**src/rtl/bcd_down_counter_pkg.sv**
```systemverilog
// Shared BCD types, constants and helpers for the decade down-counter.
package bcd_pkg;

    typedef logic [3:0] bcd_digit_t;

    localparam bcd_digit_t BCD_MAX  = 4'd9;
    localparam bcd_digit_t BCD_ZERO = 4'd0;

    typedef enum logic [1:0] {
        IDLE = 2'd0,
        RUN  = 2'd1,
        DONE = 2'd2
    } cnt_state_t;

    // Out-of-range nibbles (A..F) are clamped to the largest decimal digit.
    function automatic bcd_digit_t bcd_sat(input bcd_digit_t nibble);
        return (nibble > BCD_MAX) ? BCD_MAX : nibble;
    endfunction

endpackage

```
**src/rtl/bcd_down_counter_if.sv**
```systemverilog
// Control/status bundle of the BCD down-counter; the counter sits on the slave side.
interface bcd_down_counter_if #(
    parameter int DIGITS = 2
);
    logic                  start;
    logic                  en;
    logic [4*DIGITS-1:0]   load_val;
    logic [4*DIGITS-1:0]   q;
    logic                  busy;
    logic                  done;
    logic                  tc;
    logic                  load_err;

    modport master (
        output start, en, load_val,
        input  q, busy, done, tc, load_err
    );

    modport slave (
        input  start, en, load_val,
        output q, busy, done, tc, load_err
    );
endinterface

```
**src/rtl/bcd_down_counter_digit.sv**
```systemverilog
// One decade of the down-counter: load has priority, a zero digit wraps to 9 and borrows.
module bcd_digit_dn
    import bcd_pkg::*;
(
    input  logic       clk,
    input  logic       reset,
    input  logic       dec,
    input  logic       load,
    input  bcd_digit_t d,
    output bcd_digit_t q,
    output logic       is_zero,
    output logic       borrow_out
);

    bcd_digit_t r_q;

    assign q          = r_q;
    assign is_zero    = (r_q == BCD_ZERO);
    assign borrow_out = dec & is_zero;

    always_ff @(posedge clk or negedge reset) begin
        if (!reset) begin
            r_q <= BCD_ZERO;
        end else if (load) begin
            r_q <= d;
        end else if (dec) begin
            r_q <= is_zero ? BCD_MAX : (r_q - 4'd1);
        end
    end

endmodule

```
**src/rtl/bcd_down_counter.sv**
```systemverilog
// Multi-digit BCD down-counter with terminal-count pulse and optional auto-reload.
module bcd_down_counter
    import bcd_pkg::*;
#(
    parameter int DIGITS = 2,
    parameter bit RELOAD = 1'b0
) (
    input  logic             clk,
    input  logic             reset,
    bcd_down_counter_if.slave bus
);

    localparam int W = 4 * DIGITS;

    cnt_state_t     r_state;
    logic [W-1:0]   r_reload;
    logic           r_tc;
    logic           r_loadErr;

    logic [W-1:0]   w_q;
    logic [W-1:0]   w_sanVal;
    logic [W-1:0]   w_loadVal;
    logic [DIGITS-1:0] w_isZero;
    logic [DIGITS-1:0] w_borrow;
    logic [DIGITS-1:0] w_dec;
    logic           w_anyBad;
    logic           w_run;
    logic           w_qZero;
    logic           w_qOne;
    logic           w_step;
    logic           w_reloadNow;
    logic           w_load;
    logic           w_unusedBorrow;

    always_comb begin
        w_anyBad = 1'b0;
        w_sanVal = '0;
        for (int i = 0; i < DIGITS; i++) begin
            w_sanVal[4*i +: 4] = bcd_sat(bus.load_val[4*i +: 4]);
            if (bus.load_val[4*i +: 4] > BCD_MAX) begin
                w_anyBad = 1'b1;
            end
        end
    end

    assign w_run       = (r_state == RUN);
    assign w_qZero     = &w_isZero;
    assign w_qOne      = (w_q == W'(1));
    assign w_step      = !bus.start && w_run && bus.en && !w_qZero;
    assign w_reloadNow = !bus.start && w_run && bus.en && w_qZero && RELOAD;
    assign w_load      = bus.start || w_reloadNow;
    assign w_loadVal   = bus.start ? w_sanVal : r_reload;

    // The step is blocked at zero, so a borrow never leaves the top digit.
    assign w_unusedBorrow = w_borrow[DIGITS-1];

    genvar gi;
    generate
        for (gi = 0; gi < DIGITS; gi++) begin : g_digit
            if (gi == 0) begin : g_lsb
                assign w_dec[gi] = w_step;
            end else begin : g_upper
                assign w_dec[gi] = w_borrow[gi-1];
            end

            bcd_digit_dn u_digit (
                .clk        (clk),
                .reset      (reset),
                .dec        (w_dec[gi]),
                .load       (w_load),
                .d          (w_loadVal[4*gi +: 4]),
                .q          (w_q[4*gi +: 4]),
                .is_zero    (w_isZero[gi]),
                .borrow_out (w_borrow[gi])
            );
        end
    endgenerate

    always_ff @(posedge clk or negedge reset) begin
        if (!reset) begin
            r_state   <= IDLE;
            r_reload  <= '0;
            r_tc      <= 1'b0;
            r_loadErr <= 1'b0;
        end else begin
            r_tc      <= 1'b0;
            r_loadErr <= 1'b0;
            if (bus.start) begin
                r_reload  <= w_sanVal;
                r_loadErr <= w_anyBad;
                if (w_sanVal != '0) begin
                    r_state <= RUN;
                end else begin
                    r_tc    <= 1'b1;
                    r_state <= RELOAD ? RUN : DONE;
                end
            end else if (w_step && w_qOne) begin
                r_tc <= 1'b1;
                if (!RELOAD) begin
                    r_state <= DONE;
                end
            end
        end
    end

    assign bus.q        = w_q;
    assign bus.busy     = (r_state == RUN);
    assign bus.done     = (r_state == DONE);
    assign bus.tc       = r_tc;
    assign bus.load_err = r_loadErr;

endmodule

```
**src/flat_wrapper.sv**
```systemverilog
// flat-port wrapper written by rule: the top's interface ports become plain ports
module bcd_down_counter_flat import bcd_pkg::*;
#(
    parameter int DIGITS = 2,
    parameter bit RELOAD = 1'b0
)
  (clk, reset, bus_start, bus_en, bus_load_val, bus_q, bus_busy, bus_done, bus_tc, bus_load_err);
  bcd_down_counter_if #(.DIGITS(DIGITS)) bus_i ();
  input  logic clk;
  input  logic reset;
  input wire logic [$bits(bus_i.start)-1:0] bus_start;
  input wire logic [$bits(bus_i.en)-1:0] bus_en;
  input wire logic [$bits(bus_i.load_val)-1:0] bus_load_val;
  output wire logic [$bits(bus_i.q)-1:0] bus_q;
  output wire logic [$bits(bus_i.busy)-1:0] bus_busy;
  output wire logic [$bits(bus_i.done)-1:0] bus_done;
  output wire logic [$bits(bus_i.tc)-1:0] bus_tc;
  output wire logic [$bits(bus_i.load_err)-1:0] bus_load_err;
  assign bus_i.start = bus_start;
  assign bus_i.en = bus_en;
  assign bus_i.load_val = bus_load_val;
  assign bus_q = bus_i.q;
  assign bus_busy = bus_i.busy;
  assign bus_done = bus_i.done;
  assign bus_tc = bus_i.tc;
  assign bus_load_err = bus_i.load_err;
  bcd_down_counter #(.DIGITS(DIGITS), .RELOAD(RELOAD)) u_core (.clk(clk), .reset(reset), .bus(bus_i));
endmodule
```
**config.mk**
```make
export PLATFORM = ihp-sg13g2
export DESIGN_NAME = bcd_down_counter_flat
export DESIGN_NICKNAME = d
export VERILOG_FILES = /design/src/rtl/bcd_down_counter_pkg.sv /design/src/rtl/bcd_down_counter_if.sv /design/src/rtl/bcd_down_counter_digit.sv /design/src/rtl/bcd_down_counter.sv /design/src/flat_wrapper.sv
export SDC_FILE = /design/constraint.sdc
export NUM_CORES = 1
export LEC_CHECK = 0
export BUFFER_PORTS_ARGS = -buffer_cell sg13g2_buf_2
export CAP_MARGIN = 25
export CELL_PAD_IN_SITES_DETAIL_PLACEMENT = 0
export CELL_PAD_IN_SITES_GLOBAL_PLACEMENT = 1
export CORE_AREA = 22 22 85 88
export CTS_BUF_LIST = sg13g2_buf_4
export DETAILED_ROUTE_END_ITERATION = 16
export DIE_AREA = 0 0 107 110
export PLACE_DENSITY_LB_ADDON = 0.1
export SETUP_SLACK_MARGIN = 0.2
export SYNTH_ARGS = -nofsm -noshare
export SYNTH_HDL_FRONTEND = slang
export SYNTH_SLANG_ARGS = --single-unit
```
**constraint.sdc**
```tcl
create_clock -name clk -period 1.6 [get_ports clk]
set_input_delay 0.32 -clock clk [delete_from_list [all_inputs] [get_ports clk]]
set_output_delay 0.32 -clock clk [all_outputs]
set_load 0.02 [all_outputs]
```
==> metrics.yaml, run 1 <==
final_layout:
  fillers: 266
  area_delta_synth_final_pct: 20.4
  drive_gt1_frac: 0.292
  final_nets: 120
  final_area_mm2: 0.00153
  n_antenna_cell: 0
timing:
  fin_crit_sh: 0.696
  worstMarginPinSlew_ns: 0.253
  final-setup-viol-count: 0
  fin_tns_setup_ns: 0
  slew_violations: 0
  fmax_mhz: 897
  drv_fanout: 0
  setup_ws_ns: 0.486
  post-route-min-period_ns: 1.11
  whs_ns: 0.325
  rsz0062_at_grt: "no"
  hold_viol: 0
  clock_skew_ns: 0.000912
  slew-limit-headroom: 0.899
logic_synthesis:
  synth-xor-area-share: 0
  yosys-top-cells-area: "dfrbpq_1, mux2_1, o21ai_1"
  synth_most_common_cell: "dfrbpq_1"
  syn-num-nets: 90
  syn_area_mm2: 0.00127
  synth-compound-area-share: 0.155
  synth_commonest_cells: "dfrbpq_1, nor2_1, o21ai_1"
  synth.distinct_cells: 25
  synth-seq-cells: 12
  syn_area_per_cell_um2: 16.3
  ys_seq_area_frac: 0.462
  synthSimpleGateAreaFrac: 0.276
  synthCells: 78
  synth_comb_area_leader: "simple AND/OR/NAND/NOR gates"
  synth_top_cell_area_share: 0.462
  synthMuxAreaShare: 0.0727
  yosys_warnings: 1
  synth_ff_type: "dfrbpq_1"
  yosysTopAreaCell: "dfrbpq_1"
power_and_ir_drop:
  p_leak_nw: 163
  peakVddDrop_mv: 2.81
  power_density_mw_per_mm2: 463
detailed_routing:
  drc: 0
  antenna_left: 0
  drtIter0Drc: 46
  wl_um: 2850
  wl_per_cell_um: 26.9
  vias: 636
  drtPass1Iterations: 4
  routed_via_density: 6.00
placement:
  dp_hpwl_um: 2360
  place_area_mm2: 0.00149
  post-place-ws_ns: 0.424
  place.gp.congestion: 0.488
  port_buffers: 23
global_routing:
  grt_max_degree: 9
  grt_pass1_wl_um: 4500
  track_usage: 0.0367
  grt_overflow: 0
  antenna_found_initial: 0
  grt_pass1_vias: 697
die:
  die_area_mm2: 0.0118
  num_rows: 17
  core-area_mm2: 0.00404
  die_h_um: 110
  taps: 0
  io-pin-count: 24
  dieWidth_um: 107
  start_util: 0.315
run_status:
  status: "completed"
clock_network:
  clock_latency_ns: 0.17
  cts_tree: "built"
  ctsHoldBuffers: 0
  cts_num_sinks: 12
  path_clk_slew_ns: 0.05
  numCtsBuffers: 3
  cts_setup_buffers: 0
  ctsLongestPathBuffers: 2
  cts_resized: 0
  htree_levels: 1
  root_buffer: "buf_4"
worst_setup_path:
  critPathKind: "flip-flop to flip-flop"
  crit_path_cell_trace: "or3_2 > nor4_1 > mux2_1 > mux2_1"
  path_delay_family: "simple AND/OR/NAND/NOR gates"
  path_buf_inv: 0
  crit_fanout: 6
  worstPathArrival_ns: 1.17
  critPathMostFrequentCell: "mux2_1"
  end_kind: "flip-flop"
  critPathLaunchType: "flip-flop"
  required_ns: 1.66
  cp_slowest_cell: "dfrbpq_1"
  cpPeakStageDelay_ns: 0.23
min_path:
  min_path_type: "flip-flop to flip-flop"
run:
  cap_viol_max_count: 0
==> logic make-up after synthesis <==
group,count (synthesis)
and+or+nand+nor,35
AOI/OAI and AO/OA,20
DFF,12
buffers and inverters,6
muxes,5
==> stage by stage <==
step / cells / power, mW / util
6_report: 106 / 0.710 / 0.379
5_1_grt: 106 / 0.742 / 0.379
4_1_cts: 106 / 0.717 / 0.379
3_5_place_dp: 103 / 0.583 / 0.369
3_3_place_gp: 103 / 0.582 / 0.369
2_1_floorplan: 78 / 0.527 / -
==> cells in the final DEF (no fill, tap or decap) <==
cell      instances
nand2b_1          3
buf_1             4
nor2_1            8
and2_1            1
nor4_2            1
mux2_1            4
a21o_1            3
buf_4             3
nand3_1           1
or4_1             1
a22oi_1           3
nor4_1            6
nand3b_1          3
dfrbpq_1         12
or3_2             1
nor2b_1           3
o21ai_1           8
nor3_1            1
a21oi_1           6
nand2_1           3
nor3_2            1
inv_1             4
or2_1             1
mux2_2            1
buf_2            23
or2_2             1
==> registers in the layout, indices dropped and copies added, names as in the netlist <==
register,flops
u_core.g_digit.u_digit.q,8
u_core.bus.tc,1
u_core.r_state,2
u_core.bus.load_err,1
==> worst min-delay path, delay by kind of cell, from the launching register on <==
family                 cells  cell delay (ns)
flip-flops                 1             0.19
AO/OA/AOI/OAI              1             0.05
buffers and inverters      1             0.05
==> area by class of cell <==
type	instances	area, µm²	area share
clock buffer	3	43.5	0.0284
inverter	4	21.8	0.0142
multi-input combinational	60	642	0.419
sequential	12	588	0.383
timing repair buffer	27	238	0.155
==> path summary, 6_finish.rpt <==
path | to | startpoint | slack [ns] | depth (start not counted)
setup / recovery | u_core.g_digit[1].u_digit.q[1]$_DFFE_PN0P_ | u_core.g_digit[0].u_digit.q[1]$_DFFE_PN0P_ | 0.49 | 4
hold / removal | u_core.r_state[1]$_DFFE_PN0P_ | u_core.r_state[1]$_DFFE_PN0P_ | 0.33 | 2
setup reg to reg | u_core.g_digit[1].u_digit.q[1]$_DFFE_PN0P_ | u_core.g_digit[0].u_digit.q[1]$_DFFE_PN0P_ | 0.49 | 4
hold reg to reg | u_core.r_state[1]$_DFFE_PN0P_ | u_core.r_state[1]$_DFFE_PN0P_ | 0.33 | 2
max in group asynchronous | u_core.r_state[1]$_DFFE_PN0P_ | reset | 0.97 | 2
min in group asynchronous | u_core.g_digit[1].u_digit.q[2]$_DFFE_PN0P_ | reset | 0.38 | 1
==> routing by layer <==
layer   global-route usage  up-vias  routed length (µm)
Metal5                   0        -                   0
Metal4                   0        0                   4
Metal3              0.0554        4                1240
Metal2              0.0956      281                1610
Metal1                   -      351                   -
==> report_power, final <==
group          switching (mW)  internal [mW]
combinational          0.0641         0.0554
clock                  0.0666         0.0691
sequential             0.0235          0.432
(Power assumes the default switching activity.)
==> run 2: changes to the inputs <==
==> constraint.sdc (replaced) <==
create_clock -name clk -period 1.12 [get_ports clk]
set_input_delay 0.224 -clock clk [delete_from_list [all_inputs] [get_ports clk]]
set_output_delay 0.224 -clock clk [all_outputs]
set_load 0.02 [all_outputs]
==> metrics.yaml, run 2 (synthesis results as in run 1) <==
run_status:
  status: "completed"  # unchanged
global_routing:
  track_usage: 0.0376  # was 0.0367
  grt_max_degree: 9  # unchanged
  grt_pass1_vias: 745  # was 697
  antenna_found_initial: 0  # unchanged
  grt_pass1_wl_um: 4710  # was 4500 µm
  grt_overflow: 0  # unchanged
timing:
  hold_viol: 0  # unchanged
  post-route-min-period_ns: 0.997  # was 1.11 ns
  slew-limit-headroom: 0.906  # was 0.899
  fmax_mhz: 1000  # was 897 MHz
  final-setup-viol-count: 0  # unchanged
  slew_violations: 0  # unchanged
  worstMarginPinSlew_ns: 0.235  # was 0.253 ns
  drv_fanout: 0  # unchanged
  rsz0062_at_grt: "yes"  # was no
  fin_crit_sh: 0.890  # was 0.696
  fin_tns_setup_ns: 0  # unchanged
  clock_skew_ns: 0.00215  # was 0.000912 ns
clock_network:
  cts_num_sinks: 12  # unchanged
  htree_levels: 1  # unchanged
  path_clk_slew_ns: 0.05  # about the same
  root_buffer: "buf_4"  # unchanged
  clock_latency_ns: 0.17  # about the same
  ctsHoldBuffers: 0  # unchanged
  cts_tree: "built"  # unchanged
  ctsLongestPathBuffers: 2  # unchanged
  numCtsBuffers: 3  # unchanged
power_and_ir_drop:
  share_seq_of_total_power: 0.611  # was 0.641
  p_sw_mw: 0.236  # was 0.154 mW
  p_leak_nw: 153  # was 163 nW
  power_density_mw_per_mm2: 616  # was 463 mW/mm²
  sw_frac_of_total: 0.222  # was 0.217
  peakVddDrop_mv: 3.18  # was 2.81 mV
  p_int_mw: 0.828  # was 0.556 mW
  p_clk_frac: 0.184  # was 0.191
  combPwrFrac: 0.205  # was 0.168
worst_setup_path:
  critPathLaunchType: "flip-flop"  # unchanged
  worstPathArrival_ns: 1.06  # was 1.17 ns
  cp_slowest_cell: "mux2_2"  # was dfrbpq_1
  crit_path_cell_trace: "or3_2 > nor3_2 > mux2_2 > mux2_1"  # was or3_2 > nor4_1 > mux2_1 > mux2_1
  path_buf_inv: 0  # unchanged
  end_kind: "flip-flop"  # unchanged
  cpPeakStageDelay_ns: 0.22  # was 0.23 ns
  crit_fanout: 4  # was 6
  required_ns: 1.18  # was 1.66 ns
  path_delay_family: "simple AND/OR/NAND/NOR gates"  # unchanged
  critPathKind: "flip-flop to flip-flop"  # unchanged
detailed_routing:
  drtPass1Iterations: 4  # unchanged
  antenna_left: 0  # unchanged
  drtIter0Drc: 28  # was 46
  vias: 713  # was 636
  wl_um: 3110  # was 2850 µm
  wl_per_cell_um: 25.5  # was 26.9 µm
  drc: 0  # unchanged
  routed_via_density: 5.84  # was 6.00
die:
  start_util: 0.315  # unchanged
  die_area_mm2: 0.0118  # unchanged
  num_rows: 17  # unchanged
  die_h_um: 110  # unchanged
  core-area_mm2: 0.00404  # unchanged
  taps: 0  # unchanged
  io-pin-count: 24  # unchanged
  dieWidth_um: 107  # unchanged
final_layout:
  final_common_cell: "buf_2"  # unchanged
  n_antenna_cell: 0  # unchanged
  final_area_mm2: 0.00173  # was 0.00153 mm²
  multi_input_area_um2: 682  # was 642 µm²
  final_nets: 135  # was 120
  area_delta_synth_final_pct: 35.8  # was 20.4%
  largest_reg_flops: 8  # unchanged
  fillers: 255  # was 266
  most-common-layout-cells: "buf_2, buf_1, o21ai_1, nor2_1, dfrbpq_2"  # was buf_2, dfrbpq_1, nor2_1, o21ai_1
  seqCellArea_um2: 601  # was 588 µm²
  drive_gt1_frac: 0.402  # was 0.292
placement:
  dp_hpwl_um: 2350  # was 2360 µm
  place.gp.congestion: 0.510  # was 0.488
  place_area_mm2: 0.00152  # was 0.00149 mm²
  port_buffers: 23  # unchanged
min_path:
  min_path_type: "input pin to flip-flop"  # was flip-flop to flip-flop
run:
  cap_viol_max_count: 0  # unchanged
==> run 2: power by group through the flow <==
stage                     registers (mW)  logic, mW  clock network, mW
after floorplan                    0.676     0.0849                  0
after global placement             0.663      0.177                  0
after detailed placement           0.663      0.177                  0
after CTS                          0.647      0.212              0.201
after global routing               0.653      0.239              0.215
final                              0.650      0.218              0.196
==> run 2: final cells by class <==
cell class,instances,share of cell area
Clock inverter,1,0.00315
Sequential cell,12,0.347
Multi-Input combinational cell,60,0.395
Clock buffer,3,0.0252
Timing Repair Buffer,42,0.217
Inverter,4,0.0126
==> run 2: path summary, 6_finish.rpt <==
| check | from | slack (ns) | depth (start not counted) | end |
|---|---|---|---|---|
| worst max-delay path | u_core.g_digit[0].u_digit.q[2]$_DFFE_PN0P_ | 0.12 | 4 | u_core.g_digit[1].u_digit.q[0]$_DFFE_PN0P_ |
| worst min-delay path | bus_load_val[1] | 0.24 | 3 | u_core.g_digit[0].u_digit.q[1]$_DFFE_PN0P_ |
| worst max register to register | u_core.g_digit[0].u_digit.q[2]$_DFFE_PN0P_ | 0.12 | 4 | u_core.g_digit[1].u_digit.q[0]$_DFFE_PN0P_ |
| worst min register to register | u_core.r_state[1]$_DFFE_PN0P_ | 0.40 | 3 | u_core.r_state[1]$_DFFE_PN0P_ |
| max in group asynchronous | reset | 0.56 | 2 | u_core.bus.load_err$_DFF_PN0_ |
| min in group asynchronous | reset | 0.25 | 1 | u_core.g_digit[1].u_digit.q[1]$_DFFE_PN0P_ |
==> run 2: timing repair <==
action / in CTS / in global routing
setup endpoints to repair: 11 / 12
pin swaps: 6 / 7
setup buffers: 12 / 2
gates resized for setup: 6 / 4
==> run 2: tightest hold or removal path, cell delays in order <==
cell	delay, ns
buf_2	0.07
nand3b_1	0.04
o21ai_1	0.04
==> run 2: layer usage <==
metal	GRT usage	vias to the layer above	wire [µm]
Metal1	-	381	-
Metal2	0.0899	330	1650
Metal3	0.0631	2	1440
Metal4	0	0	14
Metal5	0	-	0
==> run 2: per-stage QoR <==
step	hold WS, ns	total power, mW	worst slack [ns]	cells	utilization
2_1_floorplan	0.288	0.760	0.133	78	-
3_3_place_gp	0.318	0.841	0.0451	104	0.376
3_5_place_dp	0.312	0.839	0.0223	104	0.376
4_1_cts	0.237	1.06	0.126	120	0.419
5_1_grt	0.242	1.11	0.0650	122	0.428
6_report	0.237	1.06	0.123	122	0.428
==> run 3: changes to the inputs <==
--- a/config.mk
+++ b/config.mk
@@ -5,6 +5,7 @@
 export SDC_FILE = /design/constraint.sdc
 export NUM_CORES = 1
 export LEC_CHECK = 0
+export ABC_AREA = 1
 export BUFFER_PORTS_ARGS = -buffer_cell sg13g2_buf_2
 export CAP_MARGIN = 25
 export CELL_PAD_IN_SITES_DETAIL_PLACEMENT = 0
==> metrics.yaml, run 3 <==
timing:
  fin_crit_sh: 0.811  # was 0.890
  post-route-min-period_ns: 0.909  # was 0.997 ns
  fin_tns_setup_ns: 0  # unchanged
  hold_viol: 0  # unchanged
  fmax_mhz: 1100  # was 1000 MHz
  clock_skew_ns: 0.00508  # was 0.00215 ns
  slew_violations: 0  # unchanged
  whs_ns: 0.255  # was 0.237 ns
  rsz0062_at_grt: "yes"  # unchanged
  slew-limit-headroom: 0.936  # was 0.906
  drv_fanout: 0  # unchanged
  final-setup-viol-count: 0  # unchanged
  worstMarginPinSlew_ns: 0.162  # was 0.235 ns
detailed_routing:
  wl_per_cell_um: 21.0  # was 25.5 µm
  drtPass1Iterations: 4  # unchanged
  drtIter0Drc: 14  # was 28
  antenna_left: 0  # unchanged
  vias: 759  # was 713
  routed_via_density: 5.20  # was 5.84
  drc: 0  # unchanged
  wl_um: 3070  # was 3110 µm
worst_setup_path:
  reg2reg_setup_slack_ns: 0.21  # was 0.12 ns
  end_kind: "flip-flop"  # unchanged
  critPathKind: "flip-flop to flip-flop"  # unchanged
  crit_fanout: 7  # was 4
  worstPathArrival_ns: 0.96  # was 1.06 ns
  r2r_end: "u_core.g_digit[0].u_digit.q[0]$_DFFE_PN0P_"  # was u_core.g_digit[1].u_digit.q[0]$_DFFE_PN0P_
  reg2reg_from: "u_core.g_digit[1].u_digit.q[0]$_DFFE_PN0P_"  # was u_core.g_digit[0].u_digit.q[2]$_DFFE_PN0P_
  required_ns: 1.17  # was 1.18 ns
  r2r_cells: 9  # was 4
  critPathLaunchType: "flip-flop"  # unchanged
die:
  die_h_um: 110  # unchanged
  die_area_mm2: 0.0118  # unchanged
  dieWidth_um: 107  # unchanged
  num_rows: 17  # unchanged
  start_util: 0.346  # was 0.315
  taps: 0  # unchanged
  io-pin-count: 24  # unchanged
  core-area_mm2: 0.00404  # unchanged
placement:
  place.gp.congestion: 0.491  # was 0.510
  dp_hpwl_um: 2470  # was 2350 µm
  place_inst: 137  # was 104
  port_buffers: 23  # unchanged
power_and_ir_drop:
  peakVddDrop_mv: 6.49  # was 3.18 mV
  power_density_mw_per_mm2: 795  # was 616 mW/mm²
  p_leak_nw: 144  # was 153 nW
global_routing:
  grt_pass1_wl_um: 4690  # was 4710 µm
  grt_max_degree: 9  # unchanged
  antenna_found_initial: 0  # unchanged
  track_usage: 0.0376  # about the same
  grt_overflow: 0  # unchanged
  grt_pass1_vias: 782  # was 745
logic_synthesis:
  synth.distinct_cells: 18  # was 25
  yosysTopAreaCell: "dfrbpq_1"  # unchanged
  synth_top_cell_area_share: 0.421  # was 0.462
  synth_commonest_cells: "nand2_1, nor2_1, inv_1"  # was dfrbpq_1, nor2_1, o21ai_1
  synth_most_common_cell: "nand2_1"  # was dfrbpq_1
  syn_area_mm2: 0.00140  # was 0.00127 mm²
  syn-num-nets: 121  # was 90
  yosys_warnings: 1  # unchanged
  yosys-top-cells-area: "dfrbpq_1, nand2_1, nor2_1"  # was dfrbpq_1, mux2_1, o21ai_1
  synth-seq-cells: 12  # unchanged
  synthCells: 109  # was 78
  syn_area_per_cell_um2: 12.8  # was 16.3 µm²
  ys_seq_area_frac: 0.421  # was 0.462
  synth_ff_type: "dfrbpq_1"  # unchanged
final_layout:
  n_antenna_cell: 0  # unchanged
  drive_gt1_frac: 0.308  # was 0.402
  final_nets: 160  # was 135
  area_delta_synth_final_pct: 26.4  # was 35.8%
  fin_util: 0.437  # was 0.428
  stdcell_count: 146  # was 122
  largest_reg_flops: 8  # unchanged
  fillers: 283  # was 255
  final_common_cell: "buf_2"  # unchanged
  most-common-layout-cells: "buf_2, nand2_1, nor2_1, inv_1, nand3_1"  # was buf_2, buf_1, o21ai_1, nor2_1, dfrbpq_2
run_status:
  status: "completed"  # unchanged
clock_network:
  path_clk_slew_ns: 0.05  # about the same
  numCtsBuffers: 3  # unchanged
  cts_num_sinks: 12  # unchanged
  root_buffer: "buf_4"  # unchanged
  ctsLongestPathBuffers: 2  # unchanged
  clock_latency_ns: 0.17  # about the same
  cts_tree: "built"  # unchanged
  htree_levels: 1  # unchanged
  ctsHoldBuffers: 0  # unchanged
min_path:
  min_path_type: "input pin to async pin"  # was input pin to flip-flop
run:
  cap_viol_max_count: 0  # unchanged
run 3: changes by cell type after synthesis, moves of 2 or more:
cell and delta:
nand2_1 +21, nand3_1 +11, inv_1 +9, nor2_1 +8
nor4_1 -6, mux2_1 -4, a21o_1 -3, nand2_2 +3
nand3b_1 -3, xnor2_1 +3, a21oi_1 -2, nand2b_1 -2
nor2_2 +2
run 3: layout make-up:
class | instances | area (µm²) | area share
Clock buffer | 3 | 43.5 | 0.0247
Multi-Input combinational cell | 82 | 731 | 0.414
Sequential cell | 12 | 593 | 0.336
Timing Repair Buffer | 36 | 327 | 0.185
Inverter | 13 | 70.8 | 0.0401
run 3: power by group:
part | internal (mW) | total (mW) | switching (mW)
logic | 0.205 | 0.468 | 0.263
registers | 0.695 | 0.743 | 0.0481
clock network | 0.0987 | 0.193 | 0.0939
total | 0.999 | 1.40 | 0.405
run 3: critical path, stage by stage, from the launching register on:
cell      delay, ns
dfrbpq_1       0.19
nor2_2         0.09
nand2_2        0.06
nor2b_2        0.07
nand2_2        0.05
nand2_2        0.04
nand2_2        0.07
buf_8          0.10
o21ai_1        0.05
nand2_1        0.06
run 3: through the flow:
step	setup WS (ns)	total power, mW	instance area, µm²
after floorplan	0.204	1.02	1400
after global placement	0.107	1.17	1650
after detailed placement	0.0945	1.17	1650
after CTS	0.192	1.40	1730
after global routing	0.108	1.49	1770
final	0.211	1.40	1770
run 3: worst max path at each step:
stage | end | depth (start not counted) | startpoint
after floorplan | u_core.g_digit[0].u_digit.q[2]$_DFFE_PN0P_ | 8 | u_core.g_digit[0].u_digit.q[0]$_DFFE_PN0P_
after global placement | u_core.g_digit[0].u_digit.q[0]$_DFFE_PN0P_ | 9 | u_core.g_digit[1].u_digit.q[1]$_DFFE_PN0P_
after detailed placement | u_core.g_digit[0].u_digit.q[0]$_DFFE_PN0P_ | 9 | u_core.g_digit[1].u_digit.q[1]$_DFFE_PN0P_
after CTS | u_core.g_digit[1].u_digit.q[3]$_DFFE_PN0P_ | 8 | u_core.r_state[1]$_DFFE_PN0P_
after global routing | u_core.r_state[1]$_DFFE_PN0P_ | 7 | u_core.g_digit[1].u_digit.q[0]$_DFFE_PN0P_
final | u_core.g_digit[0].u_digit.q[0]$_DFFE_PN0P_ | 9 | u_core.g_digit[1].u_digit.q[0]$_DFFE_PN0P_
run 3: per-layer routing:
| layer | track usage | wire length [µm] | vias up |
|---|---|---|---|
| Metal1 | - | - | 430 |
| Metal2 | 0.0948 | 1820 | 325 |
| Metal3 | 0.0596 | 1240 | 4 |
| Metal4 | 0 | 7 | 0 |
| Metal5 | 0 | 0 | - |
run 3: logic make-up (layout without fill, tap and decap cells):
logic type / after synthesis / count (layout) / share of synthesized area
AND/OR/NAND/NOR: 63 / 63 / 0.369
AO/OA/AOI/OAI: 15 / 15 / 0.101
buffers and inverters: 15 / 52 / 0.0675
flip-flops: 12 / 12 / 0.421
XOR/XNOR: 4 / 4 / 0.0416
run 3: repair_timing:
item / 4_1_cts / 5_1_grt
setup buffers: 4 / 2
gates resized for setup: 4 / 6
setup endpoints to repair: 11 / 11
pin swaps: 2 / 5
hold endpoints to repair: 0 / 0
